<file path="src/rtl/vmul_arb.sv">
// Two-requester round-robin front end for a shared vmul FP32 multiplier.
// One operation in flight: grant, issue, wait for the result with a watchdog, then respond.
module vmul_arb #(
  parameter int unsigned TIMEOUT = 200
) (
  input  logic        clk,
  input  logic        rst,
  input  logic [1:0]  req_valid,
  input  logic [63:0] req_a,
  input  logic [63:0] req_b,
  output logic [1:0]  req_ready,
  output logic [1:0]  rsp_valid,
  input  logic [1:0]  rsp_ready,
  output logic [31:0] rsp_data,
  output logic        rsp_err,
  output logic        busy,
  output logic [31:0] mul_din1,
  output logic [31:0] mul_din2,
  output logic        mul_din_rdy,
  input  logic [31:0] mul_dout,
  input  logic        mul_dout_rdy
);

  typedef enum logic [1:0] {IDLE, ISSUE, WAIT_RES, RESP} state_t;

  localparam logic [7:0]  CNT_LAST = 8'(TIMEOUT - 1);
  localparam logic [31:0] QNAN     = 32'h7FC0_0000;

  state_t      state_q, state_d;
  logic [31:0] op_a_q, op_a_d;
  logic [31:0] op_b_q, op_b_d;
  logic        gnt_id_q, gnt_id_d;
  logic        last_id_q, last_id_d;
  logic [7:0]  cnt_q, cnt_d;
  logic [31:0] res_q, res_d;
  logic        err_q, err_d;
  logic        win_id;

  // On a tie the requester not served last wins; otherwise the lone requester wins.
  assign win_id = (req_valid == 2'b11) ? ~last_id_q : req_valid[1];

  always_comb begin
    // NOTE: every signal written here gets a default first, so no path can infer a latch.
    state_d     = state_q;
    op_a_d      = op_a_q;
    op_b_d      = op_b_q;
    gnt_id_d    = gnt_id_q;
    last_id_d   = last_id_q;
    cnt_d       = cnt_q;
    res_d       = res_q;
    err_d       = err_q;
    req_ready   = 2'b00;
    rsp_valid   = 2'b00;
    mul_din_rdy = 1'b0;

    unique case (state_q)
      IDLE: begin
        if (req_valid != 2'b00) begin
          req_ready = win_id ? 2'b10 : 2'b01;
          op_a_d    = win_id ? req_a[63:32] : req_a[31:0];
          op_b_d    = win_id ? req_b[63:32] : req_b[31:0];
          gnt_id_d  = win_id;
          cnt_d     = 8'd0;
          state_d   = ISSUE;
        end
      end
      ISSUE: begin
        mul_din_rdy = 1'b1;
        state_d     = WAIT_RES;
      end
      WAIT_RES: begin
        // The multiplier drops dout_rdy on the issue edge, so a high level here is fresh.
        if (mul_dout_rdy) begin
          res_d   = mul_dout;
          err_d   = 1'b0;
          state_d = RESP;
        end else if (cnt_q == CNT_LAST) begin
          res_d   = QNAN;
          err_d   = 1'b1;
          state_d = RESP;
        end else begin
          cnt_d = cnt_q + 8'd1;
        end
      end
      RESP: begin
        rsp_valid = gnt_id_q ? 2'b10 : 2'b01;
        if (rsp_ready[gnt_id_q]) begin
          last_id_d = gnt_id_q;
          state_d   = IDLE;
        end
      end
      default: state_d = IDLE;
    endcase
  end

  // NOTE: state registers use non-blocking assignments so all flops update together at the edge.
  always_ff @(posedge clk or negedge rst) begin
    if (!rst) begin
      state_q   <= IDLE;
      op_a_q    <= '0;
      op_b_q    <= '0;
      gnt_id_q  <= 1'b0;
      last_id_q <= 1'b1;
      cnt_q     <= '0;
      res_q     <= '0;
      err_q     <= 1'b0;
    end else begin
      state_q   <= state_d;
      op_a_q    <= op_a_d;
      op_b_q    <= op_b_d;
      gnt_id_q  <= gnt_id_d;
      last_id_q <= last_id_d;
      cnt_q     <= cnt_d;
      res_q     <= res_d;
      err_q     <= err_d;
    end
  end

  assign rsp_data = res_q;
  assign rsp_err  = err_q & (state_q == RESP);
  assign busy     = (state_q != IDLE);
  assign mul_din1 = op_a_q;
  assign mul_din2 = op_b_q;

endmodule

</file>
<file path="config.mk">
export PLATFORM = asap7
export DESIGN_NAME = vmul_arb
export DESIGN_NICKNAME = d
export VERILOG_FILES = /design/src/rtl/vmul_arb.sv
export SDC_FILE = /design/constraint.sdc
export NUM_CORES = 1
export LEC_CHECK = 0
export BUFFER_PORTS_ARGS = -buffer_cell BUFx2_ASAP7_75t_R
export CAP_MARGIN = 5
export CORE_AREA = 3 3 14.6 23.4
export CORNER = BC
export DETAILED_ROUTE_END_ITERATION = 6
export DIE_AREA = 0 0 17.6 26.4
export GPL_TIMING_DRIVEN = 0
export MAX_ROUTING_LAYER = M5
export PLACE_DENSITY = 0.68
export REMOVE_ABC_BUFFERS = 1
export SLEW_MARGIN = 15
export SYNTH_ARGS = -nofsm -noshare
export SYNTH_HDL_FRONTEND = slang
export SYNTH_SLANG_ARGS = --single-unit
export TNS_END_PERCENT = 1
</file>
<file path="constraint.sdc">
# times in ps, capacitances in fF
create_clock -name clk -period 190 [get_ports clk]
set_clock_uncertainty 10 [all_clocks]
set_input_delay 38 -clock clk [delete_from_list [all_inputs] [get_ports clk]]
set_output_delay 38 -clock clk [all_outputs]
set_load 0.5 [all_outputs]
</file>
<file path="asap7_excerpts/config.mk">
# From asap7/config.mk (excerpt)
# A value set with ?= is a default, which the design's own settings replace.
export DONT_USE_CELLS          = *x1p*_ASAP7* *xp*_ASAP7*
export DONT_USE_CELLS          += SDF* ICG*
export IO_PLACER_H             ?= M4
export IO_PLACER_V             ?= M5
export PLACE_DENSITY ?= 0.60
export MIN_ROUTING_LAYER       ?= M2
export MIN_CLK_ROUTING_LAYER   ?= M4
export MAX_ROUTING_LAYER       ?= M7
</file>
<file path="asap7_excerpts/tech.lef">
# From asap7/lef/asap7_tech_1x_201209.lef (excerpt)
LAYER M1
  TYPE ROUTING ;
  DIRECTION VERTICAL ;
  PITCH 0.036 ;
  WIDTH 0.018 ;
END M1
LAYER M2
  TYPE ROUTING ;
  DIRECTION HORIZONTAL ;
  WIDTH 0.018 ;
  PITCH 0.045 0.036 ;
END M2
LAYER M3
  TYPE ROUTING ;
  DIRECTION VERTICAL ;
  PITCH 0.036 ;
  WIDTH 0.018 ;
END M3
LAYER M4
  TYPE ROUTING ;
  DIRECTION HORIZONTAL ;
  PITCH 0.048 ;
  WIDTH 0.024 ;
END M4
LAYER M5
  TYPE ROUTING ;
  DIRECTION VERTICAL ;
  PITCH 0.048 ;
  WIDTH 0.024 ;
END M5
LAYER M6
  TYPE ROUTING ;
  DIRECTION HORIZONTAL ;
  PITCH 0.064 ;
  WIDTH 0.032 ;
END M6
LAYER M7
  TYPE ROUTING ;
  DIRECTION VERTICAL ;
  PITCH 0.064 ;
  WIDTH 0.032 ;
  TYPE ROUTING ;
  DIRECTION VERTICAL ;
END M7
# From asap7/lef/asap7sc7p5t_28_R_1x_220121a.lef (excerpt)
SITE asap7sc7p5t
  CLASS CORE ;
  SIZE 0.054 BY 0.270 ;
END asap7sc7p5t
</file>
<file path="asap7_excerpts/setRC.tcl">
# From asap7/setRC.tcl (excerpt)
# Resistance in kohm and capacitance in fF, per um of wire. Final timing uses extracted values instead.
set_layer_rc -layer M2 -resistance 4.62311E-02 -capacitance 1.84542E-01
set_layer_rc -layer M3 -resistance 3.63251E-02 -capacitance 1.53955E-01
set_layer_rc -layer M4 -resistance 2.03083E-02 -capacitance 1.89434E-01
set_layer_rc -layer M5 -resistance 1.93005E-02 -capacitance 1.71593E-01
set_layer_rc -layer M6 -resistance 1.18619E-02 -capacitance 1.76146E-01
set_layer_rc -layer M7 -resistance 1.25311E-02 -capacitance 1.47030E-01
set_wire_rc -signal -resistance 3.23151E-02 -capacitance 1.73323E-01
set_wire_rc -clock -resistance 5.13971E-02 -capacitance 1.44549E-01
</file>
<file path="asap7_excerpts/cells.lib">
/* Parts of the Liberty data used for synthesis and timing (excerpt, values as in the source).
   Cells: for some kinds of gate, the type with the most instances after synthesis (run 1). It also
   covers part of the worst setup path after synthesis (run 1). Some of that path's arcs have their
   delay table, with only the index points near the path's slews and loads. Of an arc's conditions,
   only those that set its delay on the path are kept. Units and nominal conditions, the same in
   each file, are given once. Everything else is left out. */
/* asap7/lib/NLDM/asap7sc7p5t_AO_RVT_FF_nldm_211120.lib.gz */
library (asap7sc7p5t_AO_RVT_FF_nldm_211120) {
  delay_model : table_lookup;
  capacitive_load_unit (1,ff);
  leakage_power_unit : "1pW";
  time_unit : "1ps";
  voltage_unit : "1V";
  nom_temperature : 0;
  nom_voltage : 0.77;
  operating_conditions (PVT_0P77V_0C) {
    process : 1;
    temperature : 0;
    voltage : 0.77;
  }
  lu_table_template (delay_template_7x7_x1) {
    variable_1 : input_net_transition;
    variable_2 : total_output_net_capacitance;
  }
  cell (AO31x2_ASAP7_75t_R) {
    area : 0.23328;
    pin (Y) {
      direction : output;
      function : "(A1 * A2 * A3) + (B)";
      timing () {
        related_pin : "A3";
        timing_sense : positive_unate;
        timing_type : combinational;
        cell_fall (delay_template_7x7_x1) {
          index_1 ("5, 10, 20");
          index_2 ("2.88, 5.76, 11.52");
          values ( \
            "17.1917, 21.0061, 27.9706", \
            "18.4038, 22.2253, 29.1949", \
            "20.6179, 24.4408, 31.4144" \
          );
        }
      }
    }
    pin (A1) {
      direction : input;
      capacitance : 1.23661;
      rise_capacitance : 1.22024;
      fall_capacitance : 1.23661;
    }
    pin (A2) {
      direction : input;
      capacitance : 1.15767;
      rise_capacitance : 1.15767;
      fall_capacitance : 1.15603;
    }
    pin (A3) {
      direction : input;
      capacitance : 1.1476;
      rise_capacitance : 1.1476;
      fall_capacitance : 1.14603;
    }
    pin (B) {
      direction : input;
      capacitance : 0.995971;
      rise_capacitance : 0.995971;
      fall_capacitance : 0.99529;
    }
  }
  cell (AO32x1_ASAP7_75t_R) {
    area : 0.11664;
    pin (Y) {
      direction : output;
      function : "(A1 * A2 * A3) + (B1 * B2)";
      timing () {
        related_pin : "B1";
        timing_sense : positive_unate;
        timing_type : combinational;
        when : "(A1 * A2 * !A3 * B2)";
        cell_rise (delay_template_7x7_x1) {
          index_1 ("10, 20");
          index_2 ("0.72, 1.44");
          values ( \
            "18.3232, 21.0975", \
            "20.9916, 23.7609" \
          );
        }
      }
    }
    pin (A1) {
      direction : input;
      capacitance : 0.555933;
      rise_capacitance : 0.551033;
      fall_capacitance : 0.555933;
    }
    pin (A2) {
      direction : input;
      capacitance : 0.469737;
      rise_capacitance : 0.469737;
      fall_capacitance : 0.466388;
    }
    pin (A3) {
      direction : input;
      capacitance : 0.517448;
      rise_capacitance : 0.517448;
      fall_capacitance : 0.513832;
    }
    pin (B1) {
      direction : input;
      capacitance : 0.485909;
      rise_capacitance : 0.485159;
      fall_capacitance : 0.485909;
    }
    pin (B2) {
      direction : input;
      capacitance : 0.443089;
      rise_capacitance : 0.443089;
      fall_capacitance : 0.437955;
    }
  }
  cell (AOI21x1_ASAP7_75t_R) {
    area : 0.11664;
    leakage_power () {
      value : 80.7926;
    }
    pin (Y) {
      direction : output;
      function : "(!A1 * !B) + (!A2 * !B)";
    }
    pin (A1) {
      direction : input;
      capacitance : 1.23979;
      rise_capacitance : 1.22328;
      fall_capacitance : 1.23979;
    }
    pin (A2) {
      direction : input;
      capacitance : 1.08977;
      rise_capacitance : 1.08884;
      fall_capacitance : 1.08977;
    }
    pin (B) {
      direction : input;
      capacitance : 1.24162;
      rise_capacitance : 1.24162;
      fall_capacitance : 1.23913;
    }
  }
}
/* asap7/lib/NLDM/asap7sc7p5t_INVBUF_RVT_FF_nldm_220122.lib.gz */
library (asap7sc7p5t_INVBUF_RVT_FF_nldm_211120) {
  lu_table_template (delay_template_7x7_x1) {
    variable_1 : input_net_transition;
    variable_2 : total_output_net_capacitance;
  }
  cell (BUFx2_ASAP7_75t_R) {
    area : 0.0729;
    leakage_power () {
      value : 86.9786;
    }
    pin (Y) {
      direction : output;
      function : "A";
      timing () {
        related_pin : "A";
        timing_sense : positive_unate;
        timing_type : combinational;
        cell_rise (delay_template_7x7_x1) {
          index_1 ("20, 40");
          index_2 ("1.44, 2.88, 5.76");
          values ( \
            "17.1077, 19.4002, 23.4934", \
            "20.8177, 23.184, 27.2907" \
          );
        }
      }
    }
    pin (A) {
      direction : input;
      capacitance : 0.577042;
      rise_capacitance : 0.577042;
      fall_capacitance : 0.576706;
    }
  }
  cell (INVx1_ASAP7_75t_R) {
    area : 0.04374;
    leakage_power () {
      value : 32.6162;
    }
    pin (Y) {
      direction : output;
      function : "!A";
    }
    pin (A) {
      direction : input;
      capacitance : 0.683716;
      rise_capacitance : 0.683678;
      fall_capacitance : 0.683716;
    }
  }
}
/* asap7/lib/NLDM/asap7sc7p5t_OA_RVT_FF_nldm_211120.lib.gz */
library (asap7sc7p5t_OA_RVT_FF_nldm_211120) {
  cell (OA211x2_ASAP7_75t_R) {
    area : 0.11664;
    leakage_power () {
      value : 109.87;
    }
    pin (Y) {
      direction : output;
      function : "(A1 * B * C) + (A2 * B * C)";
    }
    pin (A1) {
      direction : input;
      capacitance : 0.541166;
      rise_capacitance : 0.536639;
      fall_capacitance : 0.541166;
    }
    pin (A2) {
      direction : input;
      capacitance : 0.570419;
      rise_capacitance : 0.570067;
      fall_capacitance : 0.570419;
    }
    pin (B) {
      direction : input;
      capacitance : 0.437017;
      rise_capacitance : 0.437017;
      fall_capacitance : 0.430291;
    }
    pin (C) {
      direction : input;
      capacitance : 0.447261;
      rise_capacitance : 0.447261;
      fall_capacitance : 0.439142;
    }
  }
}
/* asap7/lib/NLDM/asap7sc7p5t_SIMPLE_RVT_FF_nldm_211120.lib.gz */
library (asap7sc7p5t_SIMPLE_RVT_FF_nldm_250407) {
  lu_table_template (delay_template_7x7) {
    variable_1 : input_net_transition;
    variable_2 : total_output_net_capacitance;
  }
  cell (AND3x1_ASAP7_75t_R) {
    area : 0.08748;
    pin (Y) {
      direction : output;
      function : "(A * B * C)";
      timing () {
        related_pin : "C";
        timing_sense : positive_unate;
        timing_type : combinational;
        cell_fall (delay_template_7x7) {
          index_1 ("10, 20, 40, 80");
          index_2 ("0.72, 1.44");
          values ( \
            "13.1027, 15.0537", \
            "15.9746, 17.9579", \
            "20.0091, 22.0642", \
            "25.5281, 27.711" \
          );
        }
      }
    }
    pin (A) {
      direction : input;
      capacitance : 0.653322;
      rise_capacitance : 0.652422;
      fall_capacitance : 0.653322;
    }
    pin (B) {
      direction : input;
      capacitance : 0.612447;
      rise_capacitance : 0.612447;
      fall_capacitance : 0.601276;
    }
    pin (C) {
      direction : input;
      capacitance : 0.645417;
      rise_capacitance : 0.645417;
      fall_capacitance : 0.633478;
    }
  }
  cell (NAND2x1_ASAP7_75t_R) {
    area : 0.08748;
    pin (Y) {
      direction : output;
      function : "(!A) + (!B)";
      timing () {
        related_pin : "B";
        timing_sense : negative_unate;
        timing_type : combinational;
        cell_rise (delay_template_7x7) {
          index_1 ("10, 20");
          index_2 ("1.44, 2.88, 5.76");
          values ( \
            "9.91639, 13.8902, 21.6295", \
            "12.84, 17.2648, 25.0184" \
          );
        }
      }
    }
    pin (A) {
      direction : input;
      capacitance : 1.07898;
      rise_capacitance : 1.07898;
      fall_capacitance : 1.04531;
    }
    pin (B) {
      direction : input;
      capacitance : 1.08055;
      rise_capacitance : 1.07894;
      fall_capacitance : 1.08055;
    }
  }
}
/* asap7/lib/NLDM/asap7sc7p5t_SEQ_RVT_FF_nldm_220123.lib */
library (asap7sc7p5t_SEQ_RVT_FF_nldm_220123) {
  lu_table_template (delay_template_7x7) {
    variable_1 : input_net_transition;
    variable_2 : total_output_net_capacitance;
  }
  cell (DFFASRHQNx1_ASAP7_75t_R) {
    area : 0.37908;
    leakage_power () {
      value : 190.671;
    }
    pin (QN) {
      direction : output;
      function : "IQN";
      timing () {
        related_pin : "CLK";
        timing_sense : non_unate;
        timing_type : rising_edge;
        cell_fall (delay_template_7x7) {
          index_1 ("5, 10");
          index_2 ("2.88, 5.76");
          values ( \
            "46.7566, 56.3899", \
            "48.2945, 57.9249" \
          );
        }
      }
    }
    pin (CLK) {
      direction : input;
      capacitance : 0.503152;
      rise_capacitance : 0.503152;
      fall_capacitance : 0.502958;
    }
    pin (D) {
      direction : input;
      capacitance : 0.623429;
      rise_capacitance : 0.623429;
      fall_capacitance : 0.620511;
    }
    pin (RESETN) {
      direction : input;
      capacitance : 0.802909;
      rise_capacitance : 0.802909;
      fall_capacitance : 0.800303;
    }
    pin (SETN) {
      direction : input;
      capacitance : 1.16446;
      rise_capacitance : 1.16211;
      fall_capacitance : 1.16446;
    }
    ff (IQN,IQNN) {
      clear : "!SETN";
      clocked_on : "CLK";
      next_state : "!D";
      preset : "!RESETN";
    }
  }
}
</file>
## The excerpt's cells in the synthesized netlist (run 1)

Cells by type:

| library cell | count | area (um^2) |
|---|---|---|
| INVx1 | 119 | 5.205 |
| DFFASRHQNx1 | 109 | 41.320 |
| OA211x2 | 42 | 4.899 |
| AOI21x1 | 35 | 4.082 |
| BUFx2 | 30 | 2.187 |
| AO32x1 | 24 | 2.799 |
| AND3x1 | 5 | 0.437 |
| NAND2x1 | 3 | 0.262 |
| AO31x2 | 1 | 0.233 |
| other types (24) | 133 | 18.575 |
| all cells | 501 | 80.000 |

## Slew, load and delay along the worst setup path after synthesis (run 1)

Ideal clock, no wire load.

- Kind: register -> register
- Clock arrival at the launching flip-flop: 0.0 ps

Arcs:

| library cell | arc | edges | input transition (ps) | fanout | load (fF) | cell delay (ps) | output arrival (ps) |
|---|---|---|---|---|---|---|---|
| DFFASRHQNx1 | CLK -> QN | rise -> fall | 0.0 | 6 | 4.89 | 51.9 | 51.9 |
| AND3x1 | C -> Y | fall -> fall | 36.3 | 1 | 1.15 | 20.5 | 72.4 |
| AO31x2 | A3 -> Y | fall -> fall | 8.9 | 9 | 5.79 | 22.0 | 94.4 |
| NAND2x1 | B -> Y | fall -> rise | 17.2 | 6 | 3.30 | 17.5 | 111.9 |
| BUFx2 | A -> Y | rise -> rise | 24.9 | 10 | 4.85 | 23.1 | 135.0 |
| AO32x1 | B1 -> Y | rise -> rise | 17.7 | 1 | 0.62 | 20.0 | 155.0 |

- Data arrival time: 155.0 ps
- Data required time: 165.1 ps
- Path slack: 10.1 ps

==> results.md, run 1 <==
- Outcome: complete, but fails checks
- Failing checks: negative setup slack
- Cts bufs inserted: 9
- Fmax: 4453 MHz
- Reg2Reg Setup Slack: -32 ps
- Row count: 74
- Die ar.: 464.6 sq um
- Average wire per standard cell: 2.430 um
- Routed length on M2: 963 um
- Pwr Density: 34080 mW/mm^2
- M4 wire len: 466 um
- Post-Place Worst Slack: -136.9 ps
- Top cell type by total area after synthesis: DFFASRHQNx1
- Vias post-DR: 8028
- Core footprint: 230.9 sq um
- Tcrit/Tclk final: 1.182
- Reg2reg end: mul_din2[26]
- Die height: 26.40 um
- RSZ-0062 raised after global routing: yes
- Global routing M4 resource utilization: 0.04415
- Vias in the first global route: 7435
- Period minus WS final: 224.6 ps
- WL M3: 1468 um
- Synth Register Bits: 109
- Top FF cell, synth: DFFASRHQNx1
- Commonest non-fill, non-tap cells in the layout: 517 x BUFx2, 119 x INVx1, 109 x DFFASRHQNx1, 109 x TIEHIx1, 42 x OA211x2
- Antenna-violating nets left: 0
- P&R area growth vs syn: 63.50%
- Endpoints failing hold: 0
- Most common cell after layout, fill and taps aside: BUFx2
- Worst-skew pair later-pin latency: 53 ps
- Hold WS: 2.336 ps
- Comb pwr share: 0.507
- Max Transition Viols Final: 0
- Seq pwr share: 0.389
- DP Cell Count: 990
- CP Data Required Time: 142 ps
- Port buffer count: 269
- CTS tree: done
- Top-area cell type share of the netlist area: 0.5165
- Antenna Cells: 0
- Io pins: 270
- Mapped Area: 80.00 sq um
- Setup WS post-layout: -34.56 ps
- Worst Reg-to-Reg Cells: 7
- Sw frac: 0.3626
- Synth cell types: 33
- DRC violations left: 0
- Total grt overflow: 0
- Gate Count Post-Synth: 501
- Worst hold path startpoint: req_a[25]
- Share of cells above drive strength 1: 0.5811
- Critical path type: reg2out
- Critical Path Start Type: flip-flop
- Hold Path Class: in2reg
- Worst-path maximum fanout: 5
- Largest net degree at the start of global routing: 50
- Placed wire-length estimate: 2183 um
- Max VDD drop: 0.007527 V
- Via/cell ratio: 6.262
- Slew at the pin with the worst max-slew slack: 97.87 ps
- GR Layer Usage M2: 0.1464
- Worst Hold End: mul_din1[25]
- Multi-input logic area: 30.78 sq um
- Cells on Worst Hold Path: 3
- Ranking of synthesized cells by area: DFFASRHQNx1 52%, AOI211x1 7.4%, AO222x2 6.8%, INVx1 6.5%, OA211x2 6.1%
- FF+latch area: 41.32 sq um
- Clock share of power: 0.105
- Worst flop-to-flop path startpoint: state_q[1]
- Crit path capture type: output port
- Clock Root Buffer: BUFx4
- Leak pwr: 60.35 nW
- Finish-stage setup viols: 95
- Async SR Flop Fraction: 1.000
- GR Util M3: 0.1536
- Top Usage Layer GRT: M3
- H-Tree Depth: 3
- Initial Util: 0.3465
- Die width: 17.60 um
- Filler cells: 1037
- TritonRoute pass-1 iters: 4
- Non-Filler Instances: 1282
- NetSw: 1.616 mW
- Syn Area/Cell: 0.1597 sq um
- Initial drt markers: 250
- Seq/Total Area, Yosys: 0.5165
- Worst Path Arrival: 177 ps
- Clock Sinks: 109
- Longest Clk Path Bufs: 2
- GP Congestion: 0.5658
- CTS clock-pin slew for the worst setup and hold paths: 27 ps
- Gr usage total: 0.1017
- Routed Wire Length: 3115 um
- Max-slew headroom: 0.6942
- Nets: 1296
- Synth warn: 1
- Global-route wire length before repair: 4433 um
- Int Power: 2.841 mW
- Max-Cap Viols: 0
[routing by layer]
metal | part of all wire | up-vias
M7 | 0 | -
M6 | 0 | 0
M5 | 0.070 | 0
M4 | 0.15 | 138
M3 | 0.47 | 708
M2 | 0.31 | 4238
M1 | - | 2944
[final cells by class]
class | count | area share
Timing Repair Buffer | 548 | 0.3247
Sequential cell | 109 | 0.3159
Multi-Input combinational cell | 231 | 0.2353
Inverter | 121 | 0.04069
Tie cell | 109 | 0.03645
Tap cell | 148 | 0.03300
Clock buffer | 12 | 0.009475
Clock inverter | 4 | 0.004459
[kinds of logic after synthesis]
family                 share of synthesized area
and+or+nand+nor                          0.05139
AOI/OAI and AO/OA                         0.3217
other                                  0.0005467
DFF                                       0.5165
buffers and inverters                     0.1099
[worst max-delay path by stage]
stage,slack [ps],to,startpoint,cells after the start
2_1_floorplan,-167,mul_din1[17],last_id_q,3
3_3_place_gp,-262,req_ready[1],last_id_q,3
3_5_place_dp,-137,req_ready[1],last_id_q,3
4_1_cts,-37,rsp_err,state_q[0],5
5_1_grt,-44,rsp_valid[1],state_q[0],5
6_report,-35,rsp_valid[1],state_q[0],5
[power groups by stage]
stage	clock (mW)	sequential, mW	combinational, mW
6_report	0.467	1.73	2.26
5_1_grt	0.502	1.76	2.38
4_1_cts	0.476	1.73	2.24
3_5_place_dp	0	1.81	1.93
3_3_place_gp	0	1.81	1.91
2_1_floorplan	0	1.77	1.17
[cells in the mapped netlist, drive strengths merged (3+ instances only)]
master     count
AND2           7
OA211         42
OR3           10
INV          121
NAND2          4
AND4           4
AOI21         35
AND3           5
BUF           43
NOR2           5
AO21           4
AO222         31
AO32          24
AND5           3
AOI22          9
AOI211        34
DFFASRHQN    109
[sequential cells by signal, summed over array words and instances, names as in the netlist]
name / flops
mul_din1: 32
mul_din2: 32
rsp_data: 32
cnt_q: 8
state_q: 2
err_q: 1
gnt_id_q: 1
last_id_q: 1
[stage by stage]
stage	TNS [ps]	power, mW	instance area (sq um)	utilization
after floorplan	-12575	2.936	81.25	-
after global placement	-19521	3.723	105.2	0.4555
after detailed placement	-11163	3.745	107.3	0.4646
after CTS	-737.7	4.446	127.2	0.5511
after global routing	-1572	4.641	130.8	0.5665
final	-1373	4.457	130.8	0.5665
[worst max-delay path, cell delays in order (launching register included)]
cell and delay (ps):
DFFASRHQNx1 48, BUFx3 21, BUFx6f 15, OR3x1 20
INVx1 7, BUFx3 12
[what timing repair did]
item	4_1_cts	5_1_grt
setup buffers	18	0
gates resized for setup	21	3
endpoints found under the setup margin	113	105
pin swaps	39	23
hold endpoints to repair	118	25
cloned	4	0
hold buffers	207	47
Note: power is estimated with default switching activity, not from simulation.
==> inputs of run 2 (changes only) <==
--- a/config.mk
+++ b/config.mk
@@ -7,10 +7,10 @@
 export LEC_CHECK = 0
 export BUFFER_PORTS_ARGS = -buffer_cell BUFx2_ASAP7_75t_R
 export CAP_MARGIN = 5
-export CORE_AREA = 3 3 14.6 23.4
+export CORE_AREA = 1 1 12.6 21.4
 export CORNER = BC
 export DETAILED_ROUTE_END_ITERATION = 6
-export DIE_AREA = 0 0 17.6 26.4
+export DIE_AREA = 0 0 13.6 22.4
 export GPL_TIMING_DRIVEN = 0
 export MAX_ROUTING_LAYER = M5
 export PLACE_DENSITY = 0.68
==> results.md, run 2 (synthesized netlist as in run 1, its figures left out) <==
- Worst-skew pair later-pin latency: 52 ps
- Antenna-violating nets left: 0
- Global-route wire length before repair: 3793 um
- DRC violations left: 0
- Total grt overflow: 0
- Post-Place Worst Slack: -132.2 ps
- Largest net degree at the start of global routing: 50
- Placed wire-length estimate: 1611 um
- DP Cell Count: 992
- Max Transition Viols Final: 0
- Initial Util: 0.3419
- Antenna Cells: 0
- Worst Path Arrival: 182 ps
- Fmax: 4339 MHz
- Share of cells above drive strength 1: 0.5791
- CP Data Required Time: 142 ps
- Row count: 75
- Max VDD drop: 0.009034 V
- RSZ-0062 raised after global routing: yes
- Slew at the pin with the worst max-slew slack: 110.0 ps
- Via/cell ratio: 6.195
- Pwr Total: 4.422 mW
- Hold WS: 3.596 ps
- Die ar.: 304.6 sq um
- Io pins: 270
- Nets: 1293
- Endpoints failing hold: 0
- Setup TNS: -1620 ps
- Pwr Density: 33890 mW/mm^2
- Die width: 13.60 um
- Initial drt markers: 187
- Cts bufs inserted: 9
- P&R area growth vs syn: 63.09%
- CTS tree: done
- Critical Path Start Type: flip-flop
- Longest Clk Path Bufs: 2
- TritonRoute pass-1 iters: 4
- Average wire per standard cell: 1.973 um
- Routed Wire Length: 2527 um
- Worst hold path startpoint: req_b[19]
- Critical path type: reg2out
- Critical Path Source: state_q[0]
- Commonest non-fill, non-tap cells in the layout: 515 x BUFx2, 119 x INVx1, 109 x DFFASRHQNx1, 109 x TIEHIx1, 42 x OA211x2
- Max-Cap Viols: 0
- Gr usage total: 0.1302
- CTS clock-pin slew for the worst setup and hold paths: 23 ps
- Vias in the first global route: 7584
- Max-slew headroom: 0.6562
- Hold Path Class: in2reg
- H-Tree Depth: 3
- Leak pwr: 59.82 nW
- Period minus WS final: 230.5 ps
- Worst flop-to-flop path startpoint: state_q[1]
- Fin area: 130.5 sq um
- Most common cell after layout, fill and taps aside: BUFx2
- Core footprint: 234.0 sq um
- Port buffer count: 269
- Die height: 22.40 um
- Final core utilization: 0.5576
- Clock Root Buffer: BUFx4
- Crit path capture type: output port
- Clock Sinks: 109
- Outcome: complete, but fails checks
- Setup WS post-layout: -40.45 ps
- Tcrit/Tclk final: 1.213
- Non-Filler Instances: 1281
- Vias post-DR: 7936
- Failing checks: negative setup slack
- GP Congestion: 0.5915
- Worst-path maximum fanout: 5
- Placed Area: 107.3 sq um
- Finish-stage setup viols: 79
==> run 2: cell types whose count changed in the layout (fill, tap and decap cells not counted), moves of 2 or more <==
cell	before	now
BUFx12f	0	3
BUFx16f	7	4
BUFx2	517	515
BUFx3	18	16
BUFx4f	2	0
NOR2x1	3	5
==> run 2: worst paths after layout <==
| check | endpoint | slack (ps) | cells after the start |
|---|---|---|---|
| setup / recovery | rsp_err | -40 | 5 |
| hold / removal | mul_din2[19] | 4 | 4 |
| setup reg to reg | rsp_data[0] | -32 | 5 |
| hold reg to reg | rsp_data[28] | 29 | 1 |
| max in group asynchronous | last_id_q | 116 | 4 |
| min in group asynchronous | mul_din1[31] | 11 | 4 |
==> run 2: layer usage <==
layer  global-route usage  wire length, um  vias up  part of all wire
M5                0.05751              193        0             0.076
M2                 0.1840              755     4161              0.30
M3                 0.2140             1329      649              0.53
M4                0.03167              250      187             0.099
M6                      -                0        0                 0
M7                      -                0        -                 0
M1                      -                -     2939                 -
==> run 2: area by class of cell <==
type | count | area, sq um
inverter | 121 | 5.322
timing repair buffer | 544 | 41.96
multi-input combinational | 232 | 30.78
tie | 109 | 4.768
sequential | 109 | 41.32
clock inverter | 4 | 0.5540
fill | 1079 | 103.5
clock buffer | 12 | 1.400
tap | 150 | 4.374
==> run 2: critical path, stage by stage (launching register included) <==
cell and delay, ps:
DFFASRHQNx1 52, BUFx3 21, BUFx6f 14, OR3x1 21
INVx1 7, BUFx2 13
==> run 2: repair_timing <==
action / 4_1_cts / 5_1_grt
setup endpoints to repair: 113 / 95
endpoints found under the hold margin: 112 / 25
pin swaps: 15 / 16
hold buffers: 206 / 44
gates resized for setup: 14 / 4
setup buffers: 14 / 4
gates cloned: 5 / 0
==> run 2: power by group <==
part	switching [mW]	leakage (nW)	internal (mW)
logic	1.02	45.7	1.18
registers	0.253	12.8	1.48
clock network	0.299	1.37	0.194
